<file path="src/rtl/multi_cycle_control_if.sv">
`default_nettype none
// ============================================================================
// Module   : multi_cycle_control_if
// Purpose  : Opcode/handshake inputs and control/status outputs of the
//            multi-cycle controller.
// Revision : 1.0 - initial release
// ============================================================================
interface multi_cycle_control_if #(
    parameter int OPW = 6
);
    logic [OPW-1:0] Opcode;
    logic           MemReady;
    logic           PCWrite;
    logic           PCWriteCond;
    logic           IorD;
    logic           MemRead;
    logic           MemWrite;
    logic           IRWrite;
    logic           MemtoReg;
    logic           RegDst;
    logic           RegWrite;
    logic           ALUSrcA;
    logic [1:0]     ALUSrcB;
    logic [1:0]     ALUOp;
    logic [1:0]     PCSource;
    logic [3:0]     State;
    logic           InstrDone;
    logic           Illegal;

    // Controller side: consumes opcode/ready, drives the datapath controls.
    modport master (
        input  Opcode, MemReady,
        output PCWrite, PCWriteCond, IorD, MemRead, MemWrite, IRWrite,
               MemtoReg, RegDst, RegWrite, ALUSrcA, ALUSrcB, ALUOp,
               PCSource, State, InstrDone, Illegal
    );

    modport slave (
        output Opcode, MemReady,
        input  PCWrite, PCWriteCond, IorD, MemRead, MemWrite, IRWrite,
               MemtoReg, RegDst, RegWrite, ALUSrcA, ALUSrcB, ALUOp,
               PCSource, State, InstrDone, Illegal
    );
endinterface
`default_nettype wire

</file>
<file path="src/rtl/multi_cycle_control.sv">
`default_nettype none
// ============================================================================
// Module   : multi_cycle_control
// Purpose  : Moore FSM sequencing a classic multi-cycle MIPS-style datapath.
// Revision : 1.0 - initial release
// ============================================================================
module multi_cycle_control #(
    parameter int           OPW      = 6,
    parameter logic [OPW-1:0] OP_RTYPE = OPW'(6'b000000),
    parameter logic [OPW-1:0] OP_LW    = OPW'(6'b100011),
    parameter logic [OPW-1:0] OP_SW    = OPW'(6'b101011),
    parameter logic [OPW-1:0] OP_BEQ   = OPW'(6'b000100),
    parameter logic [OPW-1:0] OP_ADDI  = OPW'(6'b001000),
    parameter logic [OPW-1:0] OP_J     = OPW'(6'b000010),
    parameter bit           MEM_WAIT = 1'b1
) (
    input  wire logic               clk,
    input  wire logic               rst,
    multi_cycle_control_if.master   bus
);

    localparam logic [3:0] c_FETCH  = 4'd0;
    localparam logic [3:0] c_DECODE = 4'd1;
    localparam logic [3:0] c_MEMADR = 4'd2;
    localparam logic [3:0] c_MEMRD  = 4'd3;
    localparam logic [3:0] c_MEMWB  = 4'd4;
    localparam logic [3:0] c_MEMWR  = 4'd5;
    localparam logic [3:0] c_EXEC   = 4'd6;
    localparam logic [3:0] c_RWB    = 4'd7;
    localparam logic [3:0] c_BRANCH = 4'd8;
    localparam logic [3:0] c_JUMP   = 4'd9;
    localparam logic [3:0] c_ADDIEX = 4'd10;
    localparam logic [3:0] c_ADDIWB = 4'd11;

    logic [3:0]     r_state;
    logic [3:0]     w_nextState;
    logic [OPW-1:0] r_opcode;
    logic           w_ready;

    logic       w_pcWrite, w_pcWriteCond, w_iorD, w_memRead, w_memWrite;
    logic       w_irWrite, w_memtoReg, w_regDst, w_regWrite, w_aluSrcA;
    logic [1:0] w_aluSrcB, w_aluOp, w_pcSource;
    logic       w_instrDone, w_illegal;

    assign w_ready = MEM_WAIT ? bus.MemReady : 1'b1;

    // State register; opcode captured in DECODE so later states ignore bus changes.
    always_ff @(posedge clk) begin
        if (rst) begin
            r_state  <= c_FETCH;
            r_opcode <= '0;
        end else begin
            r_state <= w_nextState;
            if (r_state == c_DECODE) begin
                r_opcode <= bus.Opcode;
            end
        end
    end

    always_comb begin
        w_nextState = c_FETCH;
        case (r_state)
            c_FETCH:  w_nextState = w_ready ? c_DECODE : c_FETCH;
            c_DECODE: begin
                if (bus.Opcode == OP_LW || bus.Opcode == OP_SW) begin
                    w_nextState = c_MEMADR;
                end else if (bus.Opcode == OP_RTYPE) begin
                    w_nextState = c_EXEC;
                end else if (bus.Opcode == OP_BEQ) begin
                    w_nextState = c_BRANCH;
                end else if (bus.Opcode == OP_ADDI) begin
                    w_nextState = c_ADDIEX;
                end else if (bus.Opcode == OP_J) begin
                    w_nextState = c_JUMP;
                end else begin
                    w_nextState = c_FETCH;
                end
            end
            c_MEMADR: w_nextState = (r_opcode == OP_LW) ? c_MEMRD : c_MEMWR;
            c_MEMRD:  w_nextState = w_ready ? c_MEMWB : c_MEMRD;
            c_MEMWB:  w_nextState = c_FETCH;
            c_MEMWR:  w_nextState = w_ready ? c_FETCH : c_MEMWR;
            c_EXEC:   w_nextState = c_RWB;
            c_RWB:    w_nextState = c_FETCH;
            c_BRANCH: w_nextState = c_FETCH;
            c_JUMP:   w_nextState = c_FETCH;
            c_ADDIEX: w_nextState = c_ADDIWB;
            c_ADDIWB: w_nextState = c_FETCH;
            default:  w_nextState = c_FETCH;
        endcase
    end

    // Outputs are all forced low while rst is high, even before the reset edge.
    always_comb begin
        w_pcWrite     = 1'b0;
        w_pcWriteCond = 1'b0;
        w_iorD        = 1'b0;
        w_memRead     = 1'b0;
        w_memWrite    = 1'b0;
        w_irWrite     = 1'b0;
        w_memtoReg    = 1'b0;
        w_regDst      = 1'b0;
        w_regWrite    = 1'b0;
        w_aluSrcA     = 1'b0;
        w_aluSrcB     = 2'b00;
        w_aluOp       = 2'b00;
        w_pcSource    = 2'b00;
        w_instrDone   = 1'b0;
        w_illegal     = 1'b0;
        if (!rst) begin
            case (r_state)
                c_FETCH: begin
                    w_memRead = 1'b1;
                    w_aluSrcB = 2'b01;
                    w_irWrite = w_ready;
                    w_pcWrite = w_ready;
                end
                c_DECODE: begin
                    w_aluSrcB = 2'b11;
                    w_illegal = !(bus.Opcode == OP_LW   || bus.Opcode == OP_SW  ||
                                  bus.Opcode == OP_RTYPE || bus.Opcode == OP_BEQ ||
                                  bus.Opcode == OP_ADDI || bus.Opcode == OP_J);
                end
                c_MEMADR: begin
                    w_aluSrcA = 1'b1;
                    w_aluSrcB = 2'b10;
                end
                c_MEMRD: begin
                    w_memRead = 1'b1;
                    w_iorD    = 1'b1;
                end
                c_MEMWB: begin
                    w_regWrite  = 1'b1;
                    w_memtoReg  = 1'b1;
                    w_instrDone = 1'b1;
                end
                c_MEMWR: begin
                    w_memWrite  = 1'b1;
                    w_iorD      = 1'b1;
                    w_instrDone = w_ready;
                end
                c_EXEC: begin
                    w_aluSrcA = 1'b1;
                    w_aluOp   = 2'b10;
                end
                c_RWB: begin
                    w_regWrite  = 1'b1;
                    w_regDst    = 1'b1;
                    w_instrDone = 1'b1;
                end
                c_BRANCH: begin
                    w_aluSrcA     = 1'b1;
                    w_aluOp       = 2'b01;
                    w_pcWriteCond = 1'b1;
                    w_pcSource    = 2'b01;
                    w_instrDone   = 1'b1;
                end
                c_JUMP: begin
                    w_pcWrite   = 1'b1;
                    w_pcSource  = 2'b10;
                    w_instrDone = 1'b1;
                end
                c_ADDIEX: begin
                    w_aluSrcA = 1'b1;
                    w_aluSrcB = 2'b10;
                end
                c_ADDIWB: begin
                    w_regWrite  = 1'b1;
                    w_instrDone = 1'b1;
                end
                default: begin
                    w_pcWrite = 1'b0;
                end
            endcase
        end
    end

    assign bus.PCWrite     = w_pcWrite;
    assign bus.PCWriteCond = w_pcWriteCond;
    assign bus.IorD        = w_iorD;
    assign bus.MemRead     = w_memRead;
    assign bus.MemWrite    = w_memWrite;
    assign bus.IRWrite     = w_irWrite;
    assign bus.MemtoReg    = w_memtoReg;
    assign bus.RegDst      = w_regDst;
    assign bus.RegWrite    = w_regWrite;
    assign bus.ALUSrcA     = w_aluSrcA;
    assign bus.ALUSrcB     = w_aluSrcB;
    assign bus.ALUOp       = w_aluOp;
    assign bus.PCSource    = w_pcSource;
    assign bus.InstrDone   = w_instrDone;
    assign bus.Illegal     = w_illegal;
    assign bus.State       = rst ? 4'd0 : r_state;

endmodule
`default_nettype wire

</file>
<file path="src/flat_wrapper.sv">
// flat-port wrapper written by rule: the top's interface ports become plain ports
module multi_cycle_control_flat 
#(
    parameter int           OPW      = 6,
    parameter logic [OPW-1:0] OP_RTYPE = OPW'(6'b000000),
    parameter logic [OPW-1:0] OP_LW    = OPW'(6'b100011),
    parameter logic [OPW-1:0] OP_SW    = OPW'(6'b101011),
    parameter logic [OPW-1:0] OP_BEQ   = OPW'(6'b000100),
    parameter logic [OPW-1:0] OP_ADDI  = OPW'(6'b001000),
    parameter logic [OPW-1:0] OP_J     = OPW'(6'b000010),
    parameter bit           MEM_WAIT = 1'b1
)
  (clk, rst, bus_Opcode, bus_MemReady, bus_PCWrite, bus_PCWriteCond, bus_IorD, bus_MemRead, bus_MemWrite, bus_IRWrite, bus_MemtoReg, bus_RegDst, bus_RegWrite, bus_ALUSrcA, bus_ALUSrcB, bus_ALUOp, bus_PCSource, bus_State, bus_InstrDone, bus_Illegal);
  multi_cycle_control_if #(.OPW(OPW)) bus_i ();
  input  wire logic clk;
  input  wire logic rst;
  input wire logic [$bits(bus_i.Opcode)-1:0] bus_Opcode;
  input wire logic [$bits(bus_i.MemReady)-1:0] bus_MemReady;
  output wire logic [$bits(bus_i.PCWrite)-1:0] bus_PCWrite;
  output wire logic [$bits(bus_i.PCWriteCond)-1:0] bus_PCWriteCond;
  output wire logic [$bits(bus_i.IorD)-1:0] bus_IorD;
  output wire logic [$bits(bus_i.MemRead)-1:0] bus_MemRead;
  output wire logic [$bits(bus_i.MemWrite)-1:0] bus_MemWrite;
  output wire logic [$bits(bus_i.IRWrite)-1:0] bus_IRWrite;
  output wire logic [$bits(bus_i.MemtoReg)-1:0] bus_MemtoReg;
  output wire logic [$bits(bus_i.RegDst)-1:0] bus_RegDst;
  output wire logic [$bits(bus_i.RegWrite)-1:0] bus_RegWrite;
  output wire logic [$bits(bus_i.ALUSrcA)-1:0] bus_ALUSrcA;
  output wire logic [$bits(bus_i.ALUSrcB)-1:0] bus_ALUSrcB;
  output wire logic [$bits(bus_i.ALUOp)-1:0] bus_ALUOp;
  output wire logic [$bits(bus_i.PCSource)-1:0] bus_PCSource;
  output wire logic [$bits(bus_i.State)-1:0] bus_State;
  output wire logic [$bits(bus_i.InstrDone)-1:0] bus_InstrDone;
  output wire logic [$bits(bus_i.Illegal)-1:0] bus_Illegal;
  assign bus_i.Opcode = bus_Opcode;
  assign bus_i.MemReady = bus_MemReady;
  assign bus_PCWrite = bus_i.PCWrite;
  assign bus_PCWriteCond = bus_i.PCWriteCond;
  assign bus_IorD = bus_i.IorD;
  assign bus_MemRead = bus_i.MemRead;
  assign bus_MemWrite = bus_i.MemWrite;
  assign bus_IRWrite = bus_i.IRWrite;
  assign bus_MemtoReg = bus_i.MemtoReg;
  assign bus_RegDst = bus_i.RegDst;
  assign bus_RegWrite = bus_i.RegWrite;
  assign bus_ALUSrcA = bus_i.ALUSrcA;
  assign bus_ALUSrcB = bus_i.ALUSrcB;
  assign bus_ALUOp = bus_i.ALUOp;
  assign bus_PCSource = bus_i.PCSource;
  assign bus_State = bus_i.State;
  assign bus_InstrDone = bus_i.InstrDone;
  assign bus_Illegal = bus_i.Illegal;
  multi_cycle_control #(.OPW(OPW), .OP_RTYPE(OP_RTYPE), .OP_LW(OP_LW), .OP_SW(OP_SW), .OP_BEQ(OP_BEQ), .OP_ADDI(OP_ADDI), .OP_J(OP_J), .MEM_WAIT(MEM_WAIT)) u_core (.clk(clk), .rst(rst), .bus(bus_i));
endmodule
</file>
<file path="config.mk">
export PLATFORM = ihp-sg13g2
export DESIGN_NAME = multi_cycle_control_flat
export DESIGN_NICKNAME = d
export VERILOG_FILES = /design/src/rtl/multi_cycle_control_if.sv /design/src/rtl/multi_cycle_control.sv /design/src/flat_wrapper.sv
export SDC_FILE = /design/constraint.sdc
export NUM_CORES = 1
export LEC_CHECK = 0
export ABC_AREA = 1
export ABC_CLOCK_PERIOD_IN_PS = 1000
export BUFFER_PORTS_ARGS = -buffer_cell sg13g2_buf_4
export CAP_MARGIN = 10
export CORE_AREA = 30 30 94 97
export CTS_CLUSTER_SIZE = 7
export DETAILED_ROUTE_END_ITERATION = 7
export DIE_AREA = 0 0 124 127
export GPL_TIMING_DRIVEN = 1
export PLACE_DENSITY = 0.64
export SETUP_SLACK_MARGIN = 0.2
export SYNTH_ARGS = -nofsm -noshare
export SYNTH_HDL_FRONTEND = slang
export SYNTH_SLANG_ARGS = --single-unit
</file>
<file path="constraint.sdc">
create_clock -name clk -period 1 [get_ports clk]
set_clock_uncertainty 0.1 [all_clocks]
set_input_delay 0.1 -clock clk [delete_from_list [all_inputs] [get_ports clk]]
set_output_delay 0.1 -clock clk [all_outputs]
set_load 0.1 [all_outputs]
</file>
<file path="ihp-sg13g2_excerpts/config.mk">
# Excerpt of ihp-sg13g2/config.mk
# The design's config.mk overrides what is set with ?=.
export DONT_USE_CELLS += \
sg13g2_lgcp_1 \
sg13g2_sighold \
sg13g2_slgcp_1 \
sg13g2_dfrbp_2
export MIN_ROUTING_LAYER    ?= Metal2
export MAX_ROUTING_LAYER    ?= Metal5
</file>
<file path="ihp-sg13g2_excerpts/tech.lef">
# Excerpt of ihp-sg13g2/lef/sg13g2_tech.lef
LAYER Metal2
  TYPE ROUTING ;
  DIRECTION VERTICAL ;
  PITCH 0.48 ;
  WIDTH 0.20 ;
END Metal2
LAYER Metal3
  TYPE ROUTING ;
  DIRECTION HORIZONTAL ;
  PITCH 0.42 ;
  WIDTH 0.20 ;
END Metal3
LAYER Metal4
  TYPE ROUTING ;
  DIRECTION VERTICAL ;
  PITCH 0.48 ;
  WIDTH 0.20 ;
END Metal4
LAYER Metal5
  TYPE ROUTING ;
  DIRECTION HORIZONTAL ;
  PITCH 0.42 ;
  WIDTH 0.20 ;
END Metal5
# Excerpt of ihp-sg13g2/lef/sg13g2_stdcell.lef
SITE CoreSite
  CLASS CORE ;
  SIZE 0.48 BY 3.78 ;
END CoreSite
</file>
<file path="ihp-sg13g2_excerpts/setRC.tcl">
# Excerpt of ihp-sg13g2/setRC.tcl
# Resistance in kohm and capacitance in pF, per um of wire. Final timing uses extracted values instead.
set_layer_rc -layer Metal2 -resistance 2.53519E-03 -capacitance 1.69121E-04
set_layer_rc -layer Metal3 -resistance 1.54329E-03 -capacitance 1.82832E-04
set_layer_rc -layer Metal4 -resistance 6.31424E-04 -capacitance 1.66454E-04
set_layer_rc -layer Metal5 -resistance 6.84051E-04 -capacitance 8.57431E-05
set_wire_rc -signal -resistance 2.07259E-03 -capacitance 1.73072E-04
set_wire_rc -clock -resistance 2.48603E-03 -capacitance 1.44812E-04
</file>
<file path="ihp-sg13g2_excerpts/cells.lib">
/* Parts of the Liberty data used for synthesis and timing (excerpt, values as in the source).
   Cells: for some kinds of gate, the type with the most total area after synthesis of the first
   run. It also covers part of the worst setup path after layout of the first run. Delay tables are
   given for some arcs of that path, cut to the rows and columns near its slews and loads. Where
   several tables fit an arc's edges, the slowest sets its delay; tables that set no delay on this
   path are left out. The other tables are samples, cut to their first index points. Other cells,
   attributes and tables are omitted. */
/* ihp-sg13g2/lib/sg13g2_stdcell_typ_1p20V_25C.lib */
library (sg13g2_stdcell_typ_1p20V_25C) {
  delay_model : table_lookup;
  capacitive_load_unit (1,pf);
  leakage_power_unit : "1pW";
  time_unit : "1ns";
  voltage_unit : "1V";
  nom_temperature : 25;
  nom_voltage : 1.2;
  operating_conditions (sg13g2_stdcell_typ_1p20V_25C) {
    process : 1;
    temperature : 25;
    voltage : 1.2;
  }
  lu_table_template (TIMING_DELAY_7x7ds1) {
    variable_1 : input_net_transition;
    variable_2 : total_output_net_capacitance;
  }
  power_lut_template (passive_POWER_7x1ds1) {
    variable_1 : input_transition_time;
  }
  cell (sg13g2_a21oi_1) {
    area : 9.072;
    pin (Y) {
      direction : "output";
      function : "!((A1*A2)+B1)";
      max_capacitance : 0.3;
      timing () {
        related_pin : "B1";
        timing_sense : negative_unate;
        timing_type : combinational;
        when : "(A1 * !A2)";
        cell_rise (TIMING_DELAY_7x7ds1) {
          index_1 ("0.0186, 0.0966");
          index_2 ("0.001, 0.0234, 0.039");
          values ( \
            "0.0442518, 0.177882, 0.26846", \
            "0.0714742, 0.213119, 0.303945" \
          );
        }
      }
    }
    pin (A1) {
      direction : "input";
      capacitance : 0.00301392;
    }
    pin (A2) {
      direction : "input";
      capacitance : 0.00304949;
    }
    pin (B1) {
      direction : "input";
      capacitance : 0.00287829;
    }
  }
  cell (sg13g2_buf_2) {
    area : 9.072;
    pin (X) {
      direction : "output";
      function : "A";
      max_capacitance : 0.6;
      timing () {
        related_pin : "A";
        timing_sense : positive_unate;
        timing_type : combinational;
        cell_rise (TIMING_DELAY_7x7ds1) {
          index_1 ("0.0966, 0.174, 0.3294");
          index_2 ("0.001, 0.0468");
          values ( \
            "0.0935084, 0.164723", \
            "0.117733, 0.190429", \
            "0.152792, 0.229717" \
          );
        }
      }
    }
    pin (A) {
      direction : "input";
      capacitance : 0.00261926;
    }
  }
  cell (sg13g2_dfrbpq_1) {
    area : 48.9888;
    cell_leakage_power : 510.516;
    pin (Q) {
      direction : "output";
      function : "IQ";
      max_capacitance : 0.3;
    }
    pin (CLK) {
      direction : "input";
      capacitance : 0.00276968;
      internal_power () {
        rise_power (passive_POWER_7x1ds1) {
          index_1 ("0.0186, 0.0966");
          values ( \
            "0.0110468, 0.0106605" \
          );
        }
      }
    }
    pin (D) {
      direction : "input";
      capacitance : 0.00141962;
    }
    pin (RESET_B) {
      direction : "input";
      capacitance : 0.00508666;
    }
    ff (IQ,IQN) {
      clear : "RESET_B'";
      clocked_on : "CLK";
      next_state : "D";
    }
  }
  cell (sg13g2_dfrbpq_2) {
    area : 50.8032;
    pin (Q) {
      direction : "output";
      function : "IQ";
      max_capacitance : 0.6;
      timing () {
        related_pin : "CLK";
        timing_sense : non_unate;
        timing_type : rising_edge;
        cell_fall (TIMING_DELAY_7x7ds1) {
          index_1 ("0.0186, 0.0966, 0.174");
          index_2 ("0.001, 0.0468, 0.078");
          values ( \
            "0.166796, 0.229169, 0.264228", \
            "0.204373, 0.266674, 0.301771", \
            "0.229688, 0.291984, 0.327085" \
          );
        }
      }
    }
    pin (CLK) {
      direction : "input";
      capacitance : 0.00277906;
    }
    pin (D) {
      direction : "input";
      capacitance : 0.00142328;
    }
    pin (RESET_B) {
      direction : "input";
      capacitance : 0.00513072;
    }
    ff (IQ,IQN) {
      clear : "RESET_B'";
      clocked_on : "CLK";
      next_state : "D";
    }
  }
  cell (sg13g2_nand2_1) {
    area : 7.2576;
    cell_leakage_power : 81.2456;
    pin (Y) {
      direction : "output";
      function : "!(A*B)";
      max_capacitance : 0.3;
    }
    pin (A) {
      direction : "input";
      capacitance : 0.00288593;
    }
    pin (B) {
      direction : "input";
      capacitance : 0.00297812;
    }
  }
  cell (sg13g2_nand2_2) {
    area : 10.8864;
    pin (Y) {
      direction : "output";
      function : "!(A*B)";
      max_capacitance : 0.6;
      timing () {
        related_pin : "B";
        timing_sense : negative_unate;
        timing_type : combinational;
        cell_fall (TIMING_DELAY_7x7ds1) {
          index_1 ("0.0186, 0.0966");
          index_2 ("0.001, 0.0468");
          values ( \
            "0.0335398, 0.133185", \
            "0.0573555, 0.170153" \
          );
        }
      }
    }
    pin (A) {
      direction : "input";
      capacitance : 0.00559162;
    }
    pin (B) {
      direction : "input";
      capacitance : 0.00571313;
    }
  }
  cell (sg13g2_nor2_1) {
    area : 7.2576;
    cell_leakage_power : 82.9235;
    pin (Y) {
      direction : "output";
      function : "!(A+B)";
      max_capacitance : 0.3;
    }
    pin (A) {
      direction : "input";
      capacitance : 0.00304068;
    }
    pin (B) {
      direction : "input";
      capacitance : 0.00291906;
    }
  }
  cell (sg13g2_nor2_2) {
    area : 10.8864;
    pin (Y) {
      direction : "output";
      function : "!(A+B)";
      max_capacitance : 0.3;
      timing () {
        related_pin : "A";
        timing_sense : negative_unate;
        timing_type : combinational;
        cell_rise (TIMING_DELAY_7x7ds1) {
          index_1 ("0.0186, 0.0966, 0.174");
          index_2 ("0.001, 0.0234, 0.039, 0.0648");
          values ( \
            "0.0393946, 0.106203, 0.15156, 0.226241", \
            "0.0627281, 0.136898, 0.183051, 0.258155", \
            "0.0745904, 0.16073, 0.209575, 0.286174" \
          );
        }
      }
    }
    pin (A) {
      direction : "input";
      capacitance : 0.00580332;
    }
    pin (B) {
      direction : "input";
      capacitance : 0.00560432;
    }
  }
  cell (sg13g2_o21ai_1) {
    area : 9.072;
    pin (Y) {
      direction : "output";
      function : "!((A1+A2)*B1)";
      max_capacitance : 0.3;
      timing () {
        related_pin : "A2";
        timing_sense : negative_unate;
        timing_type : combinational;
        cell_fall (TIMING_DELAY_7x7ds1) {
          index_1 ("0.0186, 0.0966");
          index_2 ("0.001, 0.0234");
          values ( \
            "0.0393224, 0.133673", \
            "0.0625656, 0.168741" \
          );
        }
      }
    }
    pin (A1) {
      direction : "input";
      capacitance : 0.00337155;
    }
    pin (A2) {
      direction : "input";
      capacitance : 0.0033406;
    }
    pin (B1) {
      direction : "input";
      capacitance : 0.00320963;
    }
  }
}
</file>
======== Word level (Yosys, flattened, before mapping) ========
Cells that the tools add are included.
word-level totals
  flip-flop bits (word level) ............. 10
  input bits .............................. 9
  output and inout bits ................... 22
  word-level logic and storage cells ...... 74
operators by class
  eq/ne operators ......................... 17
  multiplexer cells ....................... 41
  reduce and logical (&&, ||, !) cells .... 14
operator list
  cell                                                                   count
  4-bit one-hot mux with 7 select lines                                  1
  4-bit two-way mux                                                      6
  1-bit two-way mux                                                      23
  6-bit equality test, second input constant                             3
  4-bit by 3-bit equality test with 1-bit output, second input constant  4
  4-bit equality test, second input constant                             4
  3-bit two-way mux                                                      3
  4-bit by 2-bit equality test with 1-bit output, second input constant  2
  2-bit one-hot mux with 2 select lines                                  2
  6-bit by 2-bit equality test with 1-bit output, second input constant  1
  6-bit by 3-bit equality test with 1-bit output, second input constant  1
  6-bit by 4-bit equality test with 1-bit output, second input constant  1
  6-bit logical NOT                                                      1
  2-bit two-way mux                                                      3
  2-bit one-hot mux with 3 select lines                                  1
  2-bit OR reduction                                                     3
  1-bit logical OR                                                       5
  5-bit OR reduction                                                     1
  4-bit by 1-bit equality test with 1-bit output, second input constant  1
  4-bit logical NOT                                                      1
  1-bit one-hot mux with 2 select lines                                  2
  4-bit OR reduction                                                     1
  3-bit OR reduction                                                     1
  1-bit logical NOT                                                      1

======== Logic depth before layout (Yosys ltp) ========
Gate-level depths: netlist of the first run.
  depth after elaboration ................. 9
  mapped depth ............................ 8
  mapped depth without buffers ............ 8

======== Worst setup path after synthesis of the first run ========
OpenSTA, ideal clock, no wires.
  path kind ............................... flip-flop to output port
  from .................................... register u_core.r_state[0]
  to ...................................... output bus_PCWrite
  arrival ................................. 2.308 ns
  data required time ...................... 0.800 ns
  path slack .............................. -1.508 ns
  cell stages (with the launch flop) ...... 6
  buffers on the path ..................... 0
  path through ............................ dfrbpq_1 inv_4 nor2_1 nand2_1 nor2_1 or2_1
between the ends
  cells in the longest elaborated chain, start to end .. 3
  elaborated cells on any way between the ends .. 4
  classes of those cells .................. 1 x eq/ne; 2 x mux; 1 x reduce/logical
ends and longest elaborated chain
  element                                                   RTL line                    source
  start: declaration                                        multi_cycle_control.sv:35   logic [3:0] r_state;
  start signal: assignment                                  multi_cycle_control.sv:50   r_state <= c_FETCH;
  start signal: assignment                                  multi_cycle_control.sv:53   r_state <= w_nextState;
  4-bit equality test or 4-bit logical NOT (tied branches)  multi_cycle_control.sv:111  case (r_state)
  1-bit one-hot mux with 2 select lines *                   multi_cycle_control.sv:111
  1-bit two-way mux *                                       multi_cycle_control.sv:110  if (!rst) begin
  end: declaration                                          flat_wrapper.sv:19          output wire logic [$bits(bus_i.PCWrite)-1:0] bus_PCWrite;
Every way passes the cells marked *; elsewhere a longest branch is shown, timed or not.

======== Worst setup path in the final report of the first run ========
  from .................................... register u_core.r_state[2]
  to ...................................... register u_core.r_opcode[3]
between the ends
  cells in the longest elaborated chain, start to end .. 1
ends and longest elaborated chain
  element                                         RTL line                   source
  4-bit by 1-bit equality test with 1-bit output  multi_cycle_control.sv:54  if (r_state == c_DECODE) begin
  end signal: assignment                          multi_cycle_control.sv:55  r_opcode <= bus.Opcode;
  end: declaration                                multi_cycle_control.sv:37  logic [OPW-1:0] r_opcode;
Every way passes these cells.
A chain may end at the register's enable or synchronous reset.

======== Cells and area after synthesis of the first run, for the excerpt's cell types ========
instances and area
  library cell      count  area (um^2)
  dfrbpq_1          10     489.9
  nand2_1           33     239.5
  nor2_1            28     203.2
  a21oi_1           9      81.6
  nand2_2           4      43.5
  nor2_2            4      43.5
  buf_2             1      9.1
  o21ai_1           1      9.1
  other types (15)  54     458.8
  all cells         144    1,578.3

======== Slew, load and delay along the final worst setup path of the first run ========
Loads are pin plus wire capacitance. Wire resistance can move a delay away from a plain table lookup.
start of the path
  path kind ............................... flip-flop to flip-flop
  clock arrival at the launching flip-flop .. 0.1544 ns
arc by arc
  library cell  arc       edge in and out  input wire delay (ns)  slew at the input (ns)  load (pF)  arc delay (ns)
  dfrbpq_2      CLK to Q  rise to fall     0.0000                 0.0499                  0.0268     0.2167
  nor2_2        A to Y    fall to rise     0.0005                 0.0536                  0.0226     0.1172
  buf_1         A to X    rise to rise     0.0003                 0.1098                  0.0089     0.1098
  nand2_2       B to Y    rise to fall     0.0001                 0.0472                  0.0103     0.0635
  nor2_2        A to Y    fall to rise     0.0000                 0.0481                  0.0430     0.1744
  buf_2         A to X    rise to rise     0.0008                 0.1892                  0.0084     0.1330
  o21ai_1       A2 to Y   rise to fall     0.0000                 0.0359                  0.0058     0.0652
  a21oi_1       B1 to Y   fall to rise     0.0001                 0.0630                  0.0022     0.0671
end of the path
  arrival ................................. 1.1034 ns
  data required time ...................... 0.9495 ns
  path slack .............................. -0.1539 ns

==> results of run 1 <==
## area by class of cell
cell class / instances / area (um^2) / share of cell area (%)
Timing Repair Buffer: 87 / 1227 / 40.09
Tie cell: 10 / 72.58 / 2.372
Sequential cell: 10 / 497.1 / 16.25
Inverter: 21 / 145.2 / 4.745
Multi-Input combinational cell: 108 / 1083 / 35.41
Clock buffer: 4 / 34.47 / 1.127
## flip-flops by register name, indices dropped and copies added (netlist names)
signal and flops:
u_core.r_state 4, u_core.r_opcode 6
## worst max-delay path by stage
stage | start | cells past startpoint | to | slack, ns
3_3_place_gp | u_core.r_state[2]$_SDFF_PP0_ | 6 | bus_Illegal | -0.03
5_1_grt | u_core.r_state[0]$_SDFF_PP0_ | 7 | bus_PCWrite | -0.23
3_5_place_dp | u_core.r_state[2]$_SDFF_PP0_ | 6 | bus_Illegal | -0.03
4_1_cts | u_core.r_state[0]$_SDFF_PP0_ | 7 | bus_InstrDone | -0.14
6_report | u_core.r_state[2]$_SDFF_PP0_ | 7 | u_core.r_opcode[3]$_SDFFE_PP0P_ | -0.15
2_1_floorplan | u_core.r_state[0]$_SDFF_PP0_ | 5 | bus_PCWrite | -0.65
## synthesized netlist by cell type (all sizes together)
| master | number |
|---|---|
| nand2 | 37 |
| nand2b | 4 |
| nand3 | 6 |
| or2 | 1 |
| nor3 | 6 |
| nand4 | 1 |
| o21ai | 1 |
| buf | 4 |
| nor2 | 32 |
| tiehi | 1 |
| nor2b | 3 |
| nor4 | 1 |
| inv | 21 |
| a22oi | 6 |
| dfrbpq | 10 |
| a21oi | 10 |
## power groups by stage
| stage | clock [uW] | sequential, uW | combinational (uW) |
|---|---|---|---|
| 6_report | 154 | 582 | 334 |
| 5_1_grt | 174 | 582 | 353 |
| 4_1_cts | 160 | 581 | 316 |
| 3_5_place_dp | 0 | 591 | 251 |
| 3_3_place_gp | 0 | 590 | 249 |
| 2_1_floorplan | 0 | 588 | 171 |
## timing repair
| action | in CTS | in global routing |
|---|---|---|
| pin swaps | 27 | 11 |
| setup buffers | 24 | 7 |
| setup endpoints to repair | 32 | 32 |
| gates resized for setup | 52 | 9 |
## kinds of logic after synthesis
group,share of synthesized area [%]
flip-flops,31.04
AND/OR/NAND/NOR,46.44
buffers and inverters,11.27
other,0.4598
AO/OA/AOI/OAI,10.79
## worst max-delay path, cell delays in order, from the launching register on
cell and delay, ns:
dfrbpq_2 0.22, nor2_2 0.12, buf_1 0.11, nand2_2 0.06
nor2_2 0.17, buf_2 0.13, o21ai_1 0.07, a21oi_1 0.07
## metrics by stage
stage          hold WS, ns  worst slack [ns]  std cells  util [%]  area, um^2
2_1_floorplan       0.1073           -0.6467        153         -        1802
3_3_place_gp        0.1837          -0.03408        205     57.75        2351
3_5_place_dp        0.1961          -0.02526        205     57.75        2351
4_1_cts            0.01651           -0.1431        233     72.99        2972
5_1_grt            0.01035           -0.2271        240     75.13        3059
6_report           0.02330           -0.1539        240     75.13        3059
## routing by layer
metal	global-route usage [%]	up-vias	share of wire [%]
Metal4	0	0	2.0
Metal3	5.768	28	37
Metal1	-	643	-
Metal5	0	-	0
Metal2	11.96	529	61
==> results.cfg, run 1 <==
[outcome]
status = finished, violations left
violations = negative setup slack

[clocking]
clk_latency_ns = 0.17
clkSlewWorstSetupHoldPaths_ns = 0.06
cts-root-buf = buf_2
htree_levels = 1
cts_max_path_buffers = 2
ctsHoldBuffers = 0
cts_tree = built
cts_buffers = 3
clock_sinks = 10

[setup_path]
start_kind = register
r2r_cells = 7
r2r-end = u_core.r_opcode[3]$_SDFFE_PP0P_
crit_type = reg2reg
worst-r2r-setup-slack_ns = -0.15
r2r_start = u_core.r_state[2]$_SDFF_PP0_
arrival_ns = 1.10
crit_path_max_fanout = 7
cp-end-kind = register
crit_required_ns = 0.95

[global_route]
grt_max_degree = 8
grt_antenna_before_repair = 0
grt_pass1_wl_um = 7567
grt_usage_pct = 4.228
grt_pass1_vias = 1212
grt_overflow = 0

[synth]
synthCells = 144
synth_top_area_cell = dfrbpq_1
avgSynthCellArea_um2 = 10.96
yosysTopAreaCellShare_pct = 31.04
yosysUniqueCellTypes = 23
yosysWarnings = 1
synthTopCellsByArea = dfrbpq_1 31%, nand2_1 15%, nor2_1 13%
ys_seq_area_share_pct = 31.04
mappedNetlistArea_mm2 = 0.001579
ys_ff_latch = 10

[pwr]
switching_power_uw = 290.5
leakagePower_uw = 0.09840
swShare_pct = 27.16
powerDensity_mw_per_mm2 = 349.7
ir_drop_v = 0.003946
p_int_uw = 779.1
comb_power_share_pct = 31.2
power_frac_clock_pct = 14.4
p_seq_share_pct = 54.4
finalPower_uw = 1070

[drt]
wl_metal3_um = 1800
wl_metal4_um = 97
vias_per_cell = 5.000
num_vias = 1200
drtIter0Drc = 66
remaining_drc_errors = 0
drt_pass1_iterations = 4
metal2_length_um = 3027
totalWireLength_um = 4925
avgRoutedWirePerCell_um = 20.52
antenna_left = 0

[worst_hold_path]
hp-start = bus_Opcode[4]
hold_depth = 3
holdPathEnd = u_core.r_opcode[4]$_SDFFE_PP0P_
hold_path.class = in2reg

[sta]
fmax_mhz = 866.6
final_hold_viol_count = 0
setup_viol = 28
worst_pin_slew_ns = 0.1892
drv_fanout = 0
slew_headroom_pct = 92.45
min_period_over_period_pct = 115.4
layout_setup_ws_ns = -0.1539
final.setup.tns_ns = -3.101
rsz0062_at_grt = yes
final_max_slew_viol_count = 0
period_minus_slack_ns = 1.154

[die]
initial_utilization_pct = 38.77
dieHeight_um = 127
die_w_um = 124
core_area_mm2 = 0.004072
placementRows = 17
nWellTaps = 0
io_pins = 31
dieArea_mm2 = 0.01575

[final_layout]
antennaDiodeCount = 0
final_common_cell = buf_1
drive_gt1_share_pct = 49.17
final_cell_mix = 38 x buf_1, 22 x nand2_1, 21 x nor2_2, 21 x buf_8, 18 x buf_2
layout-area-overhead-vs-synth_pct = 93.79
fin_nets = 250
fillers = 188

[placed_design]
io_buffers = 30
place_congestion = 0.5064
dpl.hpwl_um = 3680

[flow_run]
cap_viol_max_count = 0
Power figures use the tool's default switching activity.
==> run 2: changes to the inputs <==
--- a/config.mk
+++ b/config.mk
@@ -5,7 +5,6 @@
 export SDC_FILE = /design/constraint.sdc
 export NUM_CORES = 1
 export LEC_CHECK = 0
-export ABC_AREA = 1
 export ABC_CLOCK_PERIOD_IN_PS = 1000
 export BUFFER_PORTS_ARGS = -buffer_cell sg13g2_buf_4
 export CAP_MARGIN = 10
==> run 2 against run 1 <==
  * The flow still finishes with violations (negative setup slack)
  * Maximum frequency is 8.4% lower
  * Critical endpoint is now bus_RegWrite
  * Highest routed layer unchanged
  * First-iteration DRC count is 23% higher
  * Critical path depth is 1 lower
  * Clock power hardly changed
==> results.cfg, run 2 <==
[final_layout]
multi_input_area_mm2 = 0.001141
final_cell_mix = 29 x buf_8, 28 x buf_1, 15 x buf_2
fillers = 162
antennaDiodeCount = 0
final_common_cell = buf_8
drive_gt1_share_pct = 50.93
largest_registers = u_core.r_opcode x6, u_core.r_state x4
largest_register_ffs = 6
stdcell_area_mm2 = 0.003208
layout-area-overhead-vs-synth_pct = 104.4
largest-register = u_core.r_opcode
ff_latch_area_um2 = 497.1
fin_nets = 225

[drt]
totalWireLength_um = 5718
vias_per_cell = 5.678
highest_layer = Metal4
num_vias = 1215
drtIter0Drc = 81
avgRoutedWirePerCell_um = 26.72
wl_metal3_um = 2296
metal2_length_um = 3209
wl_metal4_um = 211
antenna_left = 0
drt_pass1_iterations = 4
remaining_drc_errors = 0

[sta]
worst_pin_slew_ns = 0.2093
drv_fanout = 0
period_minus_slack_ns = 1.260
min_period_over_period_pct = 126.0
fmax_mhz = 793.9
setup_viol = 31
rsz0062_at_grt = yes
final_hold_viol_count = 0
layout_setup_ws_ns = -0.2596
final_max_slew_viol_count = 0
slew_headroom_pct = 91.65

[synth]
synth_comb_area_leader = simple AND/OR/NAND/NOR gates
synth_simple_gate_area_share_pct = 42.20
synthCells = 129
ys_ff_latch = 10
mappedNetlistArea_mm2 = 0.001569
ys.flop_type = dfrbpq_1
synth_xor_area_share_pct = 2.775
synth_compound_area_share_pct = 16.07
yosysUniqueCellTypes = 29
yosysWarnings = 1
synth_top_area_cell = dfrbpq_1
avgSynthCellArea_um2 = 12.17
synthTopCellsByArea = dfrbpq_1 31%, a21oi_1 9.2%, nand2_1 7.4%
ys_seq_area_share_pct = 31.21
synthMuxAreaShare_pct = 0
yosysTopAreaCellShare_pct = 31.21
yosys-top-cells-count = 16 x a21oi_1, 16 x nand2_1, 15 x nor2_1

[global_route]
grt_pass1_vias = 1129
grt_max_degree = 9
grt_overflow = 0
grt_pass1_wl_um = 7653
grt_usage_pct = 4.343
grt_antenna_before_repair = 0

[pwr]
powerDensity_mw_per_mm2 = 322.7
p_int_uw = 765.8
comb_power_share_pct = 30.9
switching_power_uw = 269.2
p_seq_share_pct = 54.3
swShare_pct = 26.01
power_frac_clock_pct = 14.9
leakagePower_uw = 0.09761
ir_drop_v = 0.004988

[setup_path]
worst-r2r-setup-slack_ns = -0.13
crit_start = u_core.r_state[2]$_SDFF_PP0_
r2r-end = u_core.r_opcode[1]$_SDFFE_PP0P_
r2r_cells = 6
arrival_ns = 1.06
crit_path_max_fanout = 6
crit_required_ns = 0.80
r2r_start = u_core.r_state[2]$_SDFF_PP0_
crit_type = reg2out
endpoint = bus_RegWrite
cp-end-kind = primary output
start_kind = register

[die]
core_area_mm2 = 0.004072
dieArea_mm2 = 0.01575
dieHeight_um = 127
initial_utilization_pct = 38.55
nWellTaps = 0
placementRows = 17
io_pins = 31
die_w_um = 124

[clocking]
cts_tree = built
clk_latency_ns = 0.17
cts_max_path_buffers = 2
htree_levels = 1
cts_buffers = 3
ctsHoldBuffers = 0
clkSlewWorstSetupHoldPaths_ns = 0.07
cts-root-buf = buf_2
clock_sinks = 10

[placed_design]
io_buffers = 30
place_congestion = 0.5247
dp_slack_ns = -0.05007
placed_area_mm2 = 0.002395
dpl.hpwl_um = 3672

[flow_run]
cap_viol_max_count = 0

[worst_hold_path]
hold_path.class = in2reg

[outcome]
violations = negative setup slack
status = finished, violations left
## run 2: logic make-up (layout without fill, tap and decap cells)
group / count (synthesis) / count (layout)
compound gates: 27 / 27
xor+xnor: 3 / 3
other cells: 1 / 10
simple gates: 73 / 73
buf+inv: 15 / 91
flops: 10 / 10
## run 2: per-stage QoR
stage	instances	total power [uW]	hold WS [ns]	TNS, ns	util [%]
4_1_cts	207	987.0	0.02738	-2.958	72.28
3_5_place_dp	195	789.7	0.1941	-0.3926	58.82
6_report	214	1035	0.02641	-4.100	78.79
5_1_grt	214	1061	0.02833	-5.637	78.79
2_1_floorplan	138	715.0	0.1096	-3.695	-
3_3_place_gp	195	785.3	0.1890	-0.2036	58.82
## run 2: how the worst min path moves through the flow
| stage | slack [ns] | start | end | cells past startpoint |
|---|---|---|---|---|
| 2_1_floorplan | 0.11 | bus_Opcode[0] | u_core.r_opcode[0]$_SDFFE_PP0P_ | 2 |
| 3_3_place_gp | 0.19 | u_core.r_opcode[5]$_SDFFE_PP0P_ | u_core.r_opcode[5]$_SDFFE_PP0P_ | 2 |
| 3_5_place_dp | 0.19 | u_core.r_opcode[5]$_SDFFE_PP0P_ | u_core.r_opcode[5]$_SDFFE_PP0P_ | 2 |
| 4_1_cts | 0.03 | bus_Opcode[5] | u_core.r_opcode[5]$_SDFFE_PP0P_ | 3 |
| 5_1_grt | 0.03 | bus_Opcode[5] | u_core.r_opcode[5]$_SDFFE_PP0P_ | 3 |
| 6_report | 0.03 | bus_Opcode[5] | u_core.r_opcode[5]$_SDFFE_PP0P_ | 3 |
## run 2: power by group through the flow
stage               Combinational, uW  Clock, uW  Sequential (uW)
floorplan                         145          0              570
global placement                  215          0              570
detailed placement                220          0              570
CTS                               274        151              561
global route                      336        163              562
finish                            319        154              562
## run 2: cell type report
cell class / count / area share, %
tie cells: 10 / 2.262
clock buffers: 3 / 0.8484
repair buffers: 84 / 44.57
inverters: 4 / 1.244
flip-flops and latches: 10 / 15.50
multi-input cells: 103 / 35.58
## run 2: timing repair
| action | CTS | global route |
|---|---|---|
| pin swaps | 22 | 15 |
| setup buffers | 9 | 7 |
| gates resized for setup | 54 | 25 |
| setup endpoints to repair | 32 | 32 |
## run 2: critical path, stage by stage, from the launching register on
cell	delay, ns
dfrbpq_2	0.22
buf_8	0.09
buf_8	0.07
xor2_1	0.13
nand3_1	0.14
a21oi_2	0.11
buf_8	0.13
## run 2: per-layer routing
metal / track usage [%] / vias to the layer above
Metal5: 0 / -
Metal4: 0 / 0
Metal3: 6.837 / 38
Metal1: - / 607
Metal2: 11.07 / 570
